[src/rtl/alu_arbiter_if.sv]
// alu_arbiter_if: requester handshakes, shared result and ALU drive/return signals
interface alu_arbiter_if #(
  parameter int WIDTH = 16,
  parameter int OP_WIDTH = 3
);
  logic                Req0, Req1;
  logic [OP_WIDTH-1:0] Op0, Op1;
  logic [WIDTH-1:0]    A0, B0, A1, B1;
  logic                Ack0, Ack1;
  logic [WIDTH-1:0]    ResultOut;
  logic                ZeroOut;
  logic                Busy;
  logic [WIDTH-1:0]    ALUIn1, ALUIn2;
  logic [OP_WIDTH-1:0] ALUOpOut;
  logic [WIDTH-1:0]    ALUResult;
  logic                ALUZero;
  modport slave (
    input  Req0, Op0, A0, B0, Req1, Op1, A1, B1, ALUResult, ALUZero,
    output Ack0, Ack1, ResultOut, ZeroOut, Busy, ALUIn1, ALUIn2, ALUOpOut
  );
  modport master (
    output Req0, Op0, A0, B0, Req1, Op1, A1, B1, ALUResult, ALUZero,
    input  Ack0, Ack1, ResultOut, ZeroOut, Busy, ALUIn1, ALUIn2, ALUOpOut
  );
endinterface

[src/rtl/alu_arbiter.sv]
// alu_arbiter: round-robin sharing of one clocked ALU between two requesters
module alu_arbiter #(
  parameter int WIDTH = 16,
  parameter int OP_WIDTH = 3,
  parameter int ALU_LATENCY = 1
) (
  input logic CLK,
  input logic Reset,
  alu_arbiter_if.slave bus
);
  localparam int CW = $clog2(ALU_LATENCY + 1);
  typedef enum logic [1:0] {IDLE, EXEC, DONE} state_t;
  state_t              state, state_nx;
  logic [OP_WIDTH-1:0] op_r;
  logic [WIDTH-1:0]    a_r, b_r;
  logic [CW-1:0]       cnt;
  logic                win, ptr, grant1;
  assign grant1 = bus.Req1 & (~bus.Req0 | ~ptr);
  // next state, acks and ALU drive; ALU sees zeros while idle
  always_comb begin
    state_nx = state == IDLE ? ((bus.Req0 | bus.Req1) ? EXEC : IDLE)
             : state == EXEC ? (cnt == '0 ? DONE : EXEC) : IDLE;
    bus.Ack0 = state == DONE && !win;
    bus.Ack1 = state == DONE && win;
    bus.Busy = state != IDLE;
    bus.ALUIn1 = state == IDLE ? '0 : a_r;
    bus.ALUIn2 = state == IDLE ? '0 : b_r;
    bus.ALUOpOut = state == IDLE ? '0 : op_r;
  end
  // state register
  always_ff @(posedge CLK) begin
    if (!Reset) state <= IDLE;
    else state <= state_nx;
  end
  // operand latch, latency countdown, result capture and round-robin pointer
  always_ff @(posedge CLK) begin
    if (!Reset) begin
      op_r <= '0;
      a_r <= '0;
      b_r <= '0;
      cnt <= '0;
      win <= 1'b0;
      ptr <= 1'b1;
      bus.ResultOut <= '0;
      bus.ZeroOut <= 1'b0;
    end else if (state == IDLE && (bus.Req0 | bus.Req1)) begin
      win <= grant1;
      op_r <= grant1 ? bus.Op1 : bus.Op0;
      a_r <= grant1 ? bus.A1 : bus.A0;
      b_r <= grant1 ? bus.B1 : bus.B0;
      cnt <= CW'(ALU_LATENCY);
    end else if (state == EXEC) begin
      if (cnt == '0) begin
        bus.ResultOut <= bus.ALUResult;
        bus.ZeroOut <= bus.ALUZero;
      end else begin
        cnt <= cnt - 1'b1;
      end
    end else if (state == DONE) begin
      ptr <= win;
    end
  end
endmodule

[src/flat_wrapper.sv]
// flat-port wrapper written by rule: the top's interface ports become plain ports
module alu_arbiter_flat 
#(
  parameter int WIDTH = 16,
  parameter int OP_WIDTH = 3,
  parameter int ALU_LATENCY = 1
)
  (CLK, Reset, bus_Req0, bus_Op0, bus_A0, bus_B0, bus_Req1, bus_Op1, bus_A1, bus_B1, bus_ALUResult, bus_ALUZero, bus_Ack0, bus_Ack1, bus_ResultOut, bus_ZeroOut, bus_Busy, bus_ALUIn1, bus_ALUIn2, bus_ALUOpOut);
  alu_arbiter_if #(.WIDTH(WIDTH), .OP_WIDTH(OP_WIDTH)) bus_i ();
  input logic CLK;
  input logic Reset;
  input wire logic [$bits(bus_i.Req0)-1:0] bus_Req0;
  input wire logic [$bits(bus_i.Op0)-1:0] bus_Op0;
  input wire logic [$bits(bus_i.A0)-1:0] bus_A0;
  input wire logic [$bits(bus_i.B0)-1:0] bus_B0;
  input wire logic [$bits(bus_i.Req1)-1:0] bus_Req1;
  input wire logic [$bits(bus_i.Op1)-1:0] bus_Op1;
  input wire logic [$bits(bus_i.A1)-1:0] bus_A1;
  input wire logic [$bits(bus_i.B1)-1:0] bus_B1;
  input wire logic [$bits(bus_i.ALUResult)-1:0] bus_ALUResult;
  input wire logic [$bits(bus_i.ALUZero)-1:0] bus_ALUZero;
  output wire logic [$bits(bus_i.Ack0)-1:0] bus_Ack0;
  output wire logic [$bits(bus_i.Ack1)-1:0] bus_Ack1;
  output wire logic [$bits(bus_i.ResultOut)-1:0] bus_ResultOut;
  output wire logic [$bits(bus_i.ZeroOut)-1:0] bus_ZeroOut;
  output wire logic [$bits(bus_i.Busy)-1:0] bus_Busy;
  output wire logic [$bits(bus_i.ALUIn1)-1:0] bus_ALUIn1;
  output wire logic [$bits(bus_i.ALUIn2)-1:0] bus_ALUIn2;
  output wire logic [$bits(bus_i.ALUOpOut)-1:0] bus_ALUOpOut;
  assign bus_i.Req0 = bus_Req0;
  assign bus_i.Op0 = bus_Op0;
  assign bus_i.A0 = bus_A0;
  assign bus_i.B0 = bus_B0;
  assign bus_i.Req1 = bus_Req1;
  assign bus_i.Op1 = bus_Op1;
  assign bus_i.A1 = bus_A1;
  assign bus_i.B1 = bus_B1;
  assign bus_i.ALUResult = bus_ALUResult;
  assign bus_i.ALUZero = bus_ALUZero;
  assign bus_Ack0 = bus_i.Ack0;
  assign bus_Ack1 = bus_i.Ack1;
  assign bus_ResultOut = bus_i.ResultOut;
  assign bus_ZeroOut = bus_i.ZeroOut;
  assign bus_Busy = bus_i.Busy;
  assign bus_ALUIn1 = bus_i.ALUIn1;
  assign bus_ALUIn2 = bus_i.ALUIn2;
  assign bus_ALUOpOut = bus_i.ALUOpOut;
  alu_arbiter #(.WIDTH(WIDTH), .OP_WIDTH(OP_WIDTH), .ALU_LATENCY(ALU_LATENCY)) u_core (.CLK(CLK), .Reset(Reset), .bus(bus_i));
endmodule
[config.mk]
export PLATFORM = ihp-sg13g2
export DESIGN_NAME = alu_arbiter_flat
export DESIGN_NICKNAME = d
export VERILOG_FILES = /design/src/rtl/alu_arbiter_if.sv /design/src/rtl/alu_arbiter.sv /design/src/flat_wrapper.sv
export SDC_FILE = /design/constraint.sdc
export NUM_CORES = 1
export LEC_CHECK = 0
export ABC_AREA = 1
export BUFFER_PORTS_ARGS = -buffer_cell sg13g2_buf_2
export CAP_MARGIN = 25
export CELL_PAD_IN_SITES_DETAIL_PLACEMENT = 1
export CELL_PAD_IN_SITES_GLOBAL_PLACEMENT = 2
export CORE_ASPECT_RATIO = 0.6
export CORE_MARGIN = 25
export CORE_UTILIZATION = 34
export DETAILED_ROUTE_END_ITERATION = 10
export PLACE_DENSITY = 0.93
export SYNTH_ARGS = -nofsm -noshare
export SYNTH_HDL_FRONTEND = slang
export SYNTH_SLANG_ARGS = --single-unit
[constraint.sdc]
create_clock -name CLK -period 1.8 [get_ports CLK]
set_input_delay 0.45 -clock CLK [delete_from_list [all_inputs] [get_ports CLK]]
set_output_delay 0.45 -clock CLK [all_outputs]
set_load 0.01 [all_outputs]
==> impl_metrics.csv, run 1 <==
group,metric,value,unit
detailed_routing,dr_total_vias,3288,
timing,min_period,1.58,ns
pwr,vdd_ir_drop_max,0.00434,V
setup_path,end_kind,"primary output",
clock_network,clk_path_buf_depth,2,
setup_path,cp.arrival,1.13,ns
die,n_tap_cell,0,
setup_path,path_class,"reg2out",
clock_network,cts.sinks,57,
clock_network,cts_buffers,17,
run_status,violations,"fanout limit",
timing,max_slew.worst_pin.slew,0.244,ns
global_route,grt_pass1_wl,27200,um
synthesis,syn_area_per_cell,15.9,sq um
timing,setup_slack,0.225,ns
clock_network,tritoncts,"built",
synthesis,synth_comb_area_leader,"simple AND/OR/NAND/NOR gates",
die,ios,146,
synthesis,synth_top_area_frac,0.426,
die,row_count,28,
detailed_routing,wirelength,18600,um
synthesis,synth_mux_area_frac,0,
global_route,grt_max_degree,17,
clock_network,path_clk_slew,0.03,ns
placed_design,io_buffer_count,145,
die,start_util,0.347,
placed_design,dp_hpwl,15600,um
timing,rsz0062_at_grt,"no",
synthesis,synth_common_cells,"nor2_1, nand2_2, dfrbpq_1",
synthesis,mappedNetlistArea,0.00656,sq mm
placed_design,pre_cts_ws,0.251,ns
global_route,grt_pass1_vias,3673,
synthesis,synth_top_cells_by_area,"dfrbpq_1, nand2_2, nor2_1",
run_status,status,"finished, violations left",
timing,setup_tns,0,ns
global_route,overflow,0,
setup_path,crit_path_start_kind,"flop",
synthesis,syn_inst,412,
detailed_routing,drt-vias-per-instance,5.03,
timing,finalSetupViolCount,0,
synthesis,yosys.area_share.simple,0.377,
detailed_routing,ant_nets,0,
job,max-cap-violations,0,
clock_network,root_buffer,"buf_8",
timing,max_slew_margin,0.902,
setup_path,critPathMaxFanout,8,
global_route,antenna_found_initial,0,
timing,hold_violations,0,
clock_network,insertion_delay,0.29,ns
die,core-area,0.0189,sq mm
synthesis,ys_ff_latch,57,
die,die-area,0.0361,sq mm
detailed_routing,drt-initial-drc-count,110,
cells_and_area,drive_gt1_frac,0.422,
clock_network,h-tree-depth,4,
min_path,hold_class,"reg2reg",
placed_design,place_area,0.00791,sq mm
timing,drv_fanout,1,
global_route,grt_use_total,0.0696,
pwr,power_density,513,mW/mm^2
cells_and_area,stdcell_area,0.00873,sq mm
synthesis,synth_xor_area_frac,0,
synthesis,ys_seq_area_frac,0.426,
detailed_routing,dr.pass1.iters,4,
synthesis,synth_compound_area_frac,0.0775,
synthesis,synth_ff_type,"dfrbpq_1",
detailed_routing,wl_per_cell,28.4,um
pwr,leakage,632,nW
placed_design,place_congestion,0.585,
detailed_routing,drcViolationCount,0,
die,die_width,229,um
timing,fmax,635,MHz
synthesis,synth.most_common_cell,"nor2_1",
timing,finalCritPeriodShare,0.875,
cells_and_area,final_net_count,740,
setup_path,crit_required,1.35,ns
synthesis,synth_cell_type_count,21,
timing,clock-skew-final,0.00466,ns
synthesis,ys_warn_count,1,
die,die_h,158,um
cells_and_area,areaGrowthSynthToFinish,33.0,%
cells_and_area,antennaDiodeCount,0,
synthesis,synth_top_cell_by_area,"dfrbpq_1",
timing,slew_viol_final,0,
clock_network,cts_resized,0,
==> flip-flops by register name, indices dropped and copies added (netlist names) <==
signal	count
u_core.ptr	1
u_core.state	2
u_core.bus.ResultOut	16
u_core.op_r	3
u_core.bus.ZeroOut	1
u_core.win	1
u_core.b_r	16
u_core.a_r	16
u_core.cnt	1
==> metal layers <==
| metal | up-vias | GRT usage | wire (um) |
|---|---|---|---|
| Metal1 | 1783 | - | - |
| Metal2 | 1477 | 0.167 | 9640 |
| Metal3 | 28 | 0.117 | 8690 |
| Metal4 | 0 | 0 | 242 |
| Metal5 | - | 0 | 0 |
==> layout make-up <==
class                           instances  area, sq um
Timing Repair Buffer                  194         1700
Tie cell                               57          414
Clock inverter                          7         38.1
Multi-Input combinational cell        316         2980
Clock buffer                           17          749
Sequential cell                        57         2790
Fill cell                            1394        10200
Inverter                                6         49.0
==> path summary, 6_finish.rpt <==
| check | slack (ns) | from | depth (start not counted) | end |
|---|---|---|---|---|
| setup / recovery | 0.22 | u_core.state[1] | 5 | bus_ALUIn2[5] |
| hold / removal | 0.31 | u_core.bus.ResultOut[12] | 2 | u_core.bus.ResultOut[12] |
| setup reg to reg | 0.59 | u_core.state[1] | 8 | u_core.b_r[10] |
| hold reg to reg | 0.31 | u_core.bus.ResultOut[12] | 2 | u_core.bus.ResultOut[12] |
==> logic make-up (layout without fill, tap and decap cells) <==
family	count (synthesis)	after routing
other cells	1	57
flops	57	57
simple gates	260	260
buf+inv	38	224
compound gates	56	56
==> metrics by stage <==
stage,power [mW],hold slack [ns],cells,util
after floorplan,2.47,0.288,468,-
after global placement,2.61,0.298,626,0.418
after detailed placement,2.64,0.304,626,0.418
after CTS,4.50,0.313,650,0.460
after global routing,4.65,0.329,654,0.462
final,4.47,0.311,654,0.462
==> where the power goes <==
part	internal [mW]	switching [mW]
Sequential	1.90	0.0517
Clock	1.34	0.511
Combinational	0.306	0.369
==> layout by cell type, fill, tap and decap left out, types with 4 or more instances in the layout <==
cell,synthesis,layout
o21ai_1,54,54
nor2_2,4,4
nor2b_2,34,34
dfrbpq_1,57,57
nor2b_1,37,37
buf_2,7,149
nand2_1,8,8
nand2_2,66,66
nand3_1,37,37
buf_1,7,43
nor2_1,71,71
buf_16,10,16
inv_1,3,10
tiehi,1,57
==> repair_timing <==
| item | 4_1_cts | 5_1_grt |
|---|---|---|
| setup buffers | 0 | 4 |
| hold buffers | 0 | 0 |
| endpoints found under the setup margin | 0 | 8 |
==> critical path, cell delays in order, from the launching register on <==
cell and delay (ns):
dfrbpq_1 0.24, nor2_2 0.11, buf_2 0.15, buf_1 0.18, nor2b_1 0.07, buf_2 0.09
Note: power is estimated with default switching activity, not from simulation.
==> run 2: changes to the inputs <==
Settings changed: ABC_AREA 1 to not set.
==> impl_metrics.csv, run 2 <==
group,metric,value,unit
setup_path,worstReg2RegStart,"u_core.state[0]",
setup_path,critPathTopFamily,"buffers and inverters",
placed_design,place_area,0.00791,sq mm
detailed_routing,wl_per_cell,30.9,um
global_route,grt_max_degree,17,
pwr,leakage,564,nW
die,row_count,27,
timing,hold_violations,0,
synthesis,synth_ff_type,"dfrbpq_1",
cells_and_area,final_net_count,727,
setup_path,r2r_end,"u_core.a_r[12]",
timing,setup_slack,0.163,ns
cells_and_area,post-route-util,0.485,
synthesis,ys_warn_count,1,
setup_path,crit_required,1.35,ns
setup_path,slowest_delay,0.19,ns
placed_design,io_buffer_count,145,
min_path,hold_end,"u_core.bus.ResultOut[4]",
clock_network,cts_hold_buf,0,
clock_network,cts_buffers,17,
timing,drv_fanout,1,
clock_network,path_clk_slew,0.03,ns
die,die_h,156,um
pwr,vdd_ir_drop_max,0.0131,V
clock_network,cts.sinks,57,
clock_network,cts_resized,0,
placed_design,place_congestion,0.589,
placed_design,dp_hpwl,16600,um
cells_and_area,final_cell_mix,"buf_2, a221oi_1, buf_1",
cells_and_area,areaGrowthSynthToFinish,37.1,%
die,ios,146,
cells_and_area,finalNonFillerCells,641,
timing,fmax,611,MHz
cells_and_area,antennaDiodeCount,0,
timing,finalCritPeriodShare,0.909,
clock_network,root_buffer,"buf_8",
detailed_routing,ant_nets,0,
synthesis,synth_cell_type_count,24,
detailed_routing,drt-initial-drc-count,248,
min_path,hold_class,"reg2reg",
die,start_util,0.354,
job,max-cap-violations,0,
setup_path,reg2reg_slack,0.44,ns
cells_and_area,stdcell_area,0.00870,sq mm
clock_network,h-tree-depth,4,
synthesis,ys_ff_latch,57,
pwr,p_total,4.38,mW
cells_and_area,drive_gt1_frac,0.271,
detailed_routing,wirelength,19800,um
run_status,violations,"fanout limit",
clock_network,insertion_delay,0.30,ns
global_route,overflow,0,
cells_and_area,regArea,0.00279,sq mm
synthesis,synth_top_cell_by_area,"dfrbpq_1",
die,die_width,226,um
global_route,grt_pass1_vias,4083,
cells_and_area,layout_commonest_cell,"buf_2",
cells_and_area,top_regs,"u_core.a_r x16, u_core.b_r x16, u_core.bus.ResultOut x16",
global_route,grt_pass1_wl,29700,um
die,core-area,0.0179,sq mm
timing,max_slew.worst_pin.slew,0.216,ns
global_route,grt_use_total,0.0765,
setup_path,worstPathCellList,"nor2_2 > buf_4 > buf_1 > nor2_1 > buf_2",
cells_and_area,fill_cells,1299,
min_path,min_from,"u_core.bus.ResultOut[4]",
placed_design,pre_cts_ws,0.345,ns
clock_network,cts_setup_buffers,0,
clock_network,tritoncts,"built",
timing,setup_tns,0,ns
setup_path,critPathMaxFanout,8,
setup_path,cp.arrival,1.19,ns
setup_path,path_buf_inv,3,
synthesis,synth_common_cells,"a221oi_1, dfrbpq_1, o21ai_1",
synthesis,synth_top_area_frac,0.440,
setup_path,end_kind,"primary output",
detailed_routing,drt-vias-per-instance,5.75,
detailed_routing,dr_total_vias,3687,
timing,max_slew_margin,0.914,
synthesis,syn_area_per_cell,16.2,sq um
timing,clock-skew-final,0.00755,ns
timing,rsz0062_at_grt,"no",
synthesis,mappedNetlistArea,0.00634,sq mm
cells_and_area,multi_input_area,0.00262,sq mm
die,die-area,0.0353,sq mm
detailed_routing,dr.pass1.iters,5,
setup_path,path_class,"reg2out",
timing,slew_viol_final,0,
min_path,hold_path_depth,2,
synthesis,synth_top_cells_by_area,"dfrbpq_1, a221oi_1, o21ai_1",
synthesis,ys_seq_area_frac,0.440,
synthesis,syn_inst,391,
detailed_routing,drcViolationCount,0,
pwr,power_density,503,mW/mm^2
placed_design,placed_cells,617,
global_route,antenna_found_initial,0,
timing,finalSetupViolCount,0,
synthesis,synth.most_common_cell,"a221oi_1",
timing,min_period,1.64,ns
die,n_tap_cell,0,
setup_path,crit_path_start_kind,"flop",
clock_network,clk_path_buf_depth,2,
run_status,status,"finished, violations left",
setup_path,cpMaxStageDelayCell,"dfrbpq_1",
timing,hold-worst-slack,0.306,ns
setup_path,reg2regPathDepth,6,
run 2: changes by cell type in the layout (fill, tap and decap cells not counted), sizes merged, moves of 36 or more:
cell / previous run / this run
nor2: 75 / 39
and2: 0 / 36
nand2: 74 / 4
a221oi: 0 / 70
nor2b: 71 / 1
nand3: 37 / 1
run 2: power breakdown:
group	internal [mW]	switching, mW
Clock	1.34	0.514
Combinational	0.251	0.368
Sequential	1.87	0.0293
Total	3.46	0.911
run 2: area by class of cell:
type,instances,share of cell area
Multi-Input combinational cell,246,0.301
Sequential cell,57,0.321
Tie cell,57,0.0475
Clock inverter,7,0.00438
Inverter,40,0.0273
Clock buffer,17,0.0861
Timing Repair Buffer,217,0.213
run 2: how the worst max path moves through the flow:
stage,to,slack [ns],depth (start not counted),from
after floorplan,bus_ALUIn1[0],0.75,4,u_core.state[0]
after global placement,u_core.a_r[8],0.39,6,bus_Req1
after detailed placement,u_core.a_r[8],0.34,6,bus_Req1
after CTS,bus_ALUIn1[5],0.12,5,u_core.state[1]
after global routing,bus_ALUIn1[5],0.03,5,u_core.state[1]
final,bus_ALUIn1[5],0.16,5,u_core.state[0]
run 2: cells by family (layout without fill, tap and decap cells):
family          after synthesis  in the layout  synth area share
compound gates              143            143             0.265
simple gates                103            103             0.148
buf+inv                      87            281             0.146
flops                        57             57             0.440
other cells                   1             57           0.00114
run 2: per-layer routing:
layer | vias to the layer above | routed length, um | global-route usage
Metal1 | 1895 | - | -
Metal2 | 1701 | 9600 | 0.175
Metal3 | 84 | 9830 | 0.135
Metal4 | 7 | 367 | 0
Metal5 | - | 30 | 0
run 2: worst register-to-register path, delay by kind of cell, from the launching register on:
kind            cells  stage delay (ns)
buf+inv             3             0.51
simple gates        2             0.32
flops               1             0.19
compound gates      1             0.19
==> run 3: changes to the inputs <==
Settings changed: BUFFER_PORTS_ARGS -buffer_cell sg13g2_buf_2 to -buffer_cell sg13g2_buf_1, PLACE_DENSITY 0.93 to 0.91.
==> impl_metrics.csv, run 3 (synthesis results as in run 2) <==
group,metric,value,unit
run_status,status,"finished, violations left",
run_status,violations,"fanout limit",
global_route,grt_pass1_vias,4141,
detailed_routing,dr_total_vias,3658,
setup_path,crit_required,1.35,ns
global_route,grt_pass1_wl,30600,um
setup_path,crit_path_start_kind,"flop",
min_path,hold_class,"reg2reg",
placed_design,dp_hpwl,17000,um
cells_and_area,final_net_count,723,
die,row_count,27,
die,n_tap_cell,0,
timing,hold-worst-slack,0.308,ns
global_route,grt_use_total,0.0788,
clock_network,cts_hold_buf,0,
timing,setup_tns,0,ns
timing,rsz0062_at_grt,"no",
setup_path,end_kind,"primary output",
detailed_routing,wirelength,20500,um
clock_network,h-tree-depth,4,
die,die_width,226,um
clock_network,cts.sinks,57,
timing,clock-skew-final,0.00533,ns
timing,finalSetupViolCount,0,
clock_network,clk_path_buf_depth,2,
cells_and_area,stdcell_area,0.00841,sq mm
global_route,grtUsagemetal2,0.186,
die,ios,146,
die,start_util,0.354,
timing,fmax,608,MHz
pwr,leakage,577,nW
timing,max_slew_margin,0.911,
detailed_routing,dr.pass1.iters,4,
detailed_routing,wl_per_cell,32.1,um
cells_and_area,final_cell_mix,"buf_1, a221oi_1, dfrbpq_1, tiehi, o21ai_1",
timing,slew_viol_final,0,
placed_design,place_area,0.00762,sq mm
timing,min_period,1.64,ns
job,max-cap-violations,0,
setup_path,critPathMaxFanout,8,
placed_design,pre_cts_ws,0.248,ns
timing,max_slew.worst_pin.slew,0.224,ns
clock_network,insertion_delay,0.30,ns
timing,setup_slack,0.156,ns
placed_design,io_buffer_count,145,
die,core-area,0.0179,sq mm
clock_network,root_buffer,"buf_8",
die,die-area,0.0353,sq mm
detailed_routing,ant_nets,0,
setup_path,cp.arrival,1.19,ns
cells_and_area,areaGrowthSynthToFinish,32.6,%
die,die_h,156,um
setup_path,reg2reg_slack,0.47,ns
timing,finalCritPeriodShare,0.913,
global_route,grtUsagemetal3,0.134,
detailed_routing,drt-initial-drc-count,238,
clock_network,path_clk_slew,0.03,ns
placed_design,place_congestion,0.575,
detailed_routing,drt-vias-per-instance,5.74,
timing,drv_fanout,1,
global_route,antenna_found_initial,0,
cells_and_area,top_regs,"u_core.a_r x16, u_core.b_r x16, u_core.bus.ResultOut x16",
cells_and_area,antennaDiodeCount,0,
pwr,vdd_ir_drop_max,0.0251,V
cells_and_area,drive_gt1_frac,0.0455,
global_route,overflow,0,
pwr,p_total,4.34,mW
global_route,grt_max_degree,17,
clock_network,tritoncts,"built",
pwr,power_density,516,mW/mm^2
timing,hold_violations,0,
detailed_routing,drcViolationCount,0,
setup_path,path_class,"reg2out",
clock_network,cts_buffers,17,
global_route,grtUsagemetal4,0.000885,
cells_and_area,layout_commonest_cell,"buf_1",
global_route,grt_busiest_layer,"Metal2",
run 3: per-layer routing:
layer | routed length, um | vias up
Metal5 | 0 | -
Metal3 | 9890 | 70
Metal2 | 10300 | 1706
Metal4 | 279 | 0
Metal1 | - | 1882
run 3: cell type report:
class                           count  area (sq um)
Fill cell                        1295          9520
Sequential cell                    57          2790
Multi-Input combinational cell    246          2620
Timing Repair Buffer              213          1570
Clock buffer                       17           749
Tie cell                           57           414
Inverter                           40           238
Clock inverter                      7          38.1
run 3: metrics by stage:
stage / std cells / utilization
2_1_floorplan: 447 / -
3_3_place_gp: 613 / 0.425
3_5_place_dp: 613 / 0.425
4_1_cts: 637 / 0.469
5_1_grt: 637 / 0.469
6_report: 637 / 0.469
run 3: final timing paths:
| kind | startpoint | end | depth (start not counted) |
|---|---|---|---|
| max | u_core.state[0] | bus_ALUIn2[4] | 5 |
| min | u_core.bus.ResultOut[3] | u_core.bus.ResultOut[3] | 2 |
| max reg2reg | u_core.state[0] | u_core.b_r[5] | 6 |
| min reg2reg | u_core.bus.ResultOut[3] | u_core.bus.ResultOut[3] | 2 |
run 3: critical path, cell delays in order, from the launching register on:
cell      delay (ns)
dfrbpq_1        0.20
nor2_2          0.15
buf_4           0.19
buf_1           0.18
nor2_1          0.07
buf_1           0.10
run 3: report_power, final:
part           internal [mW]  switching (mW)  total, mW
clock                   1.34           0.510       1.85
combinational          0.213           0.376      0.589
sequential              1.87          0.0284       1.90
total                   3.43           0.915       4.34
run 3: timing repair:
| item | in CTS | in global routing |
|---|---|---|
| gates resized for setup | 0 | 1 |
| setup buffers | 0 | 0 |
| setup endpoints to repair | 0 | 1 |
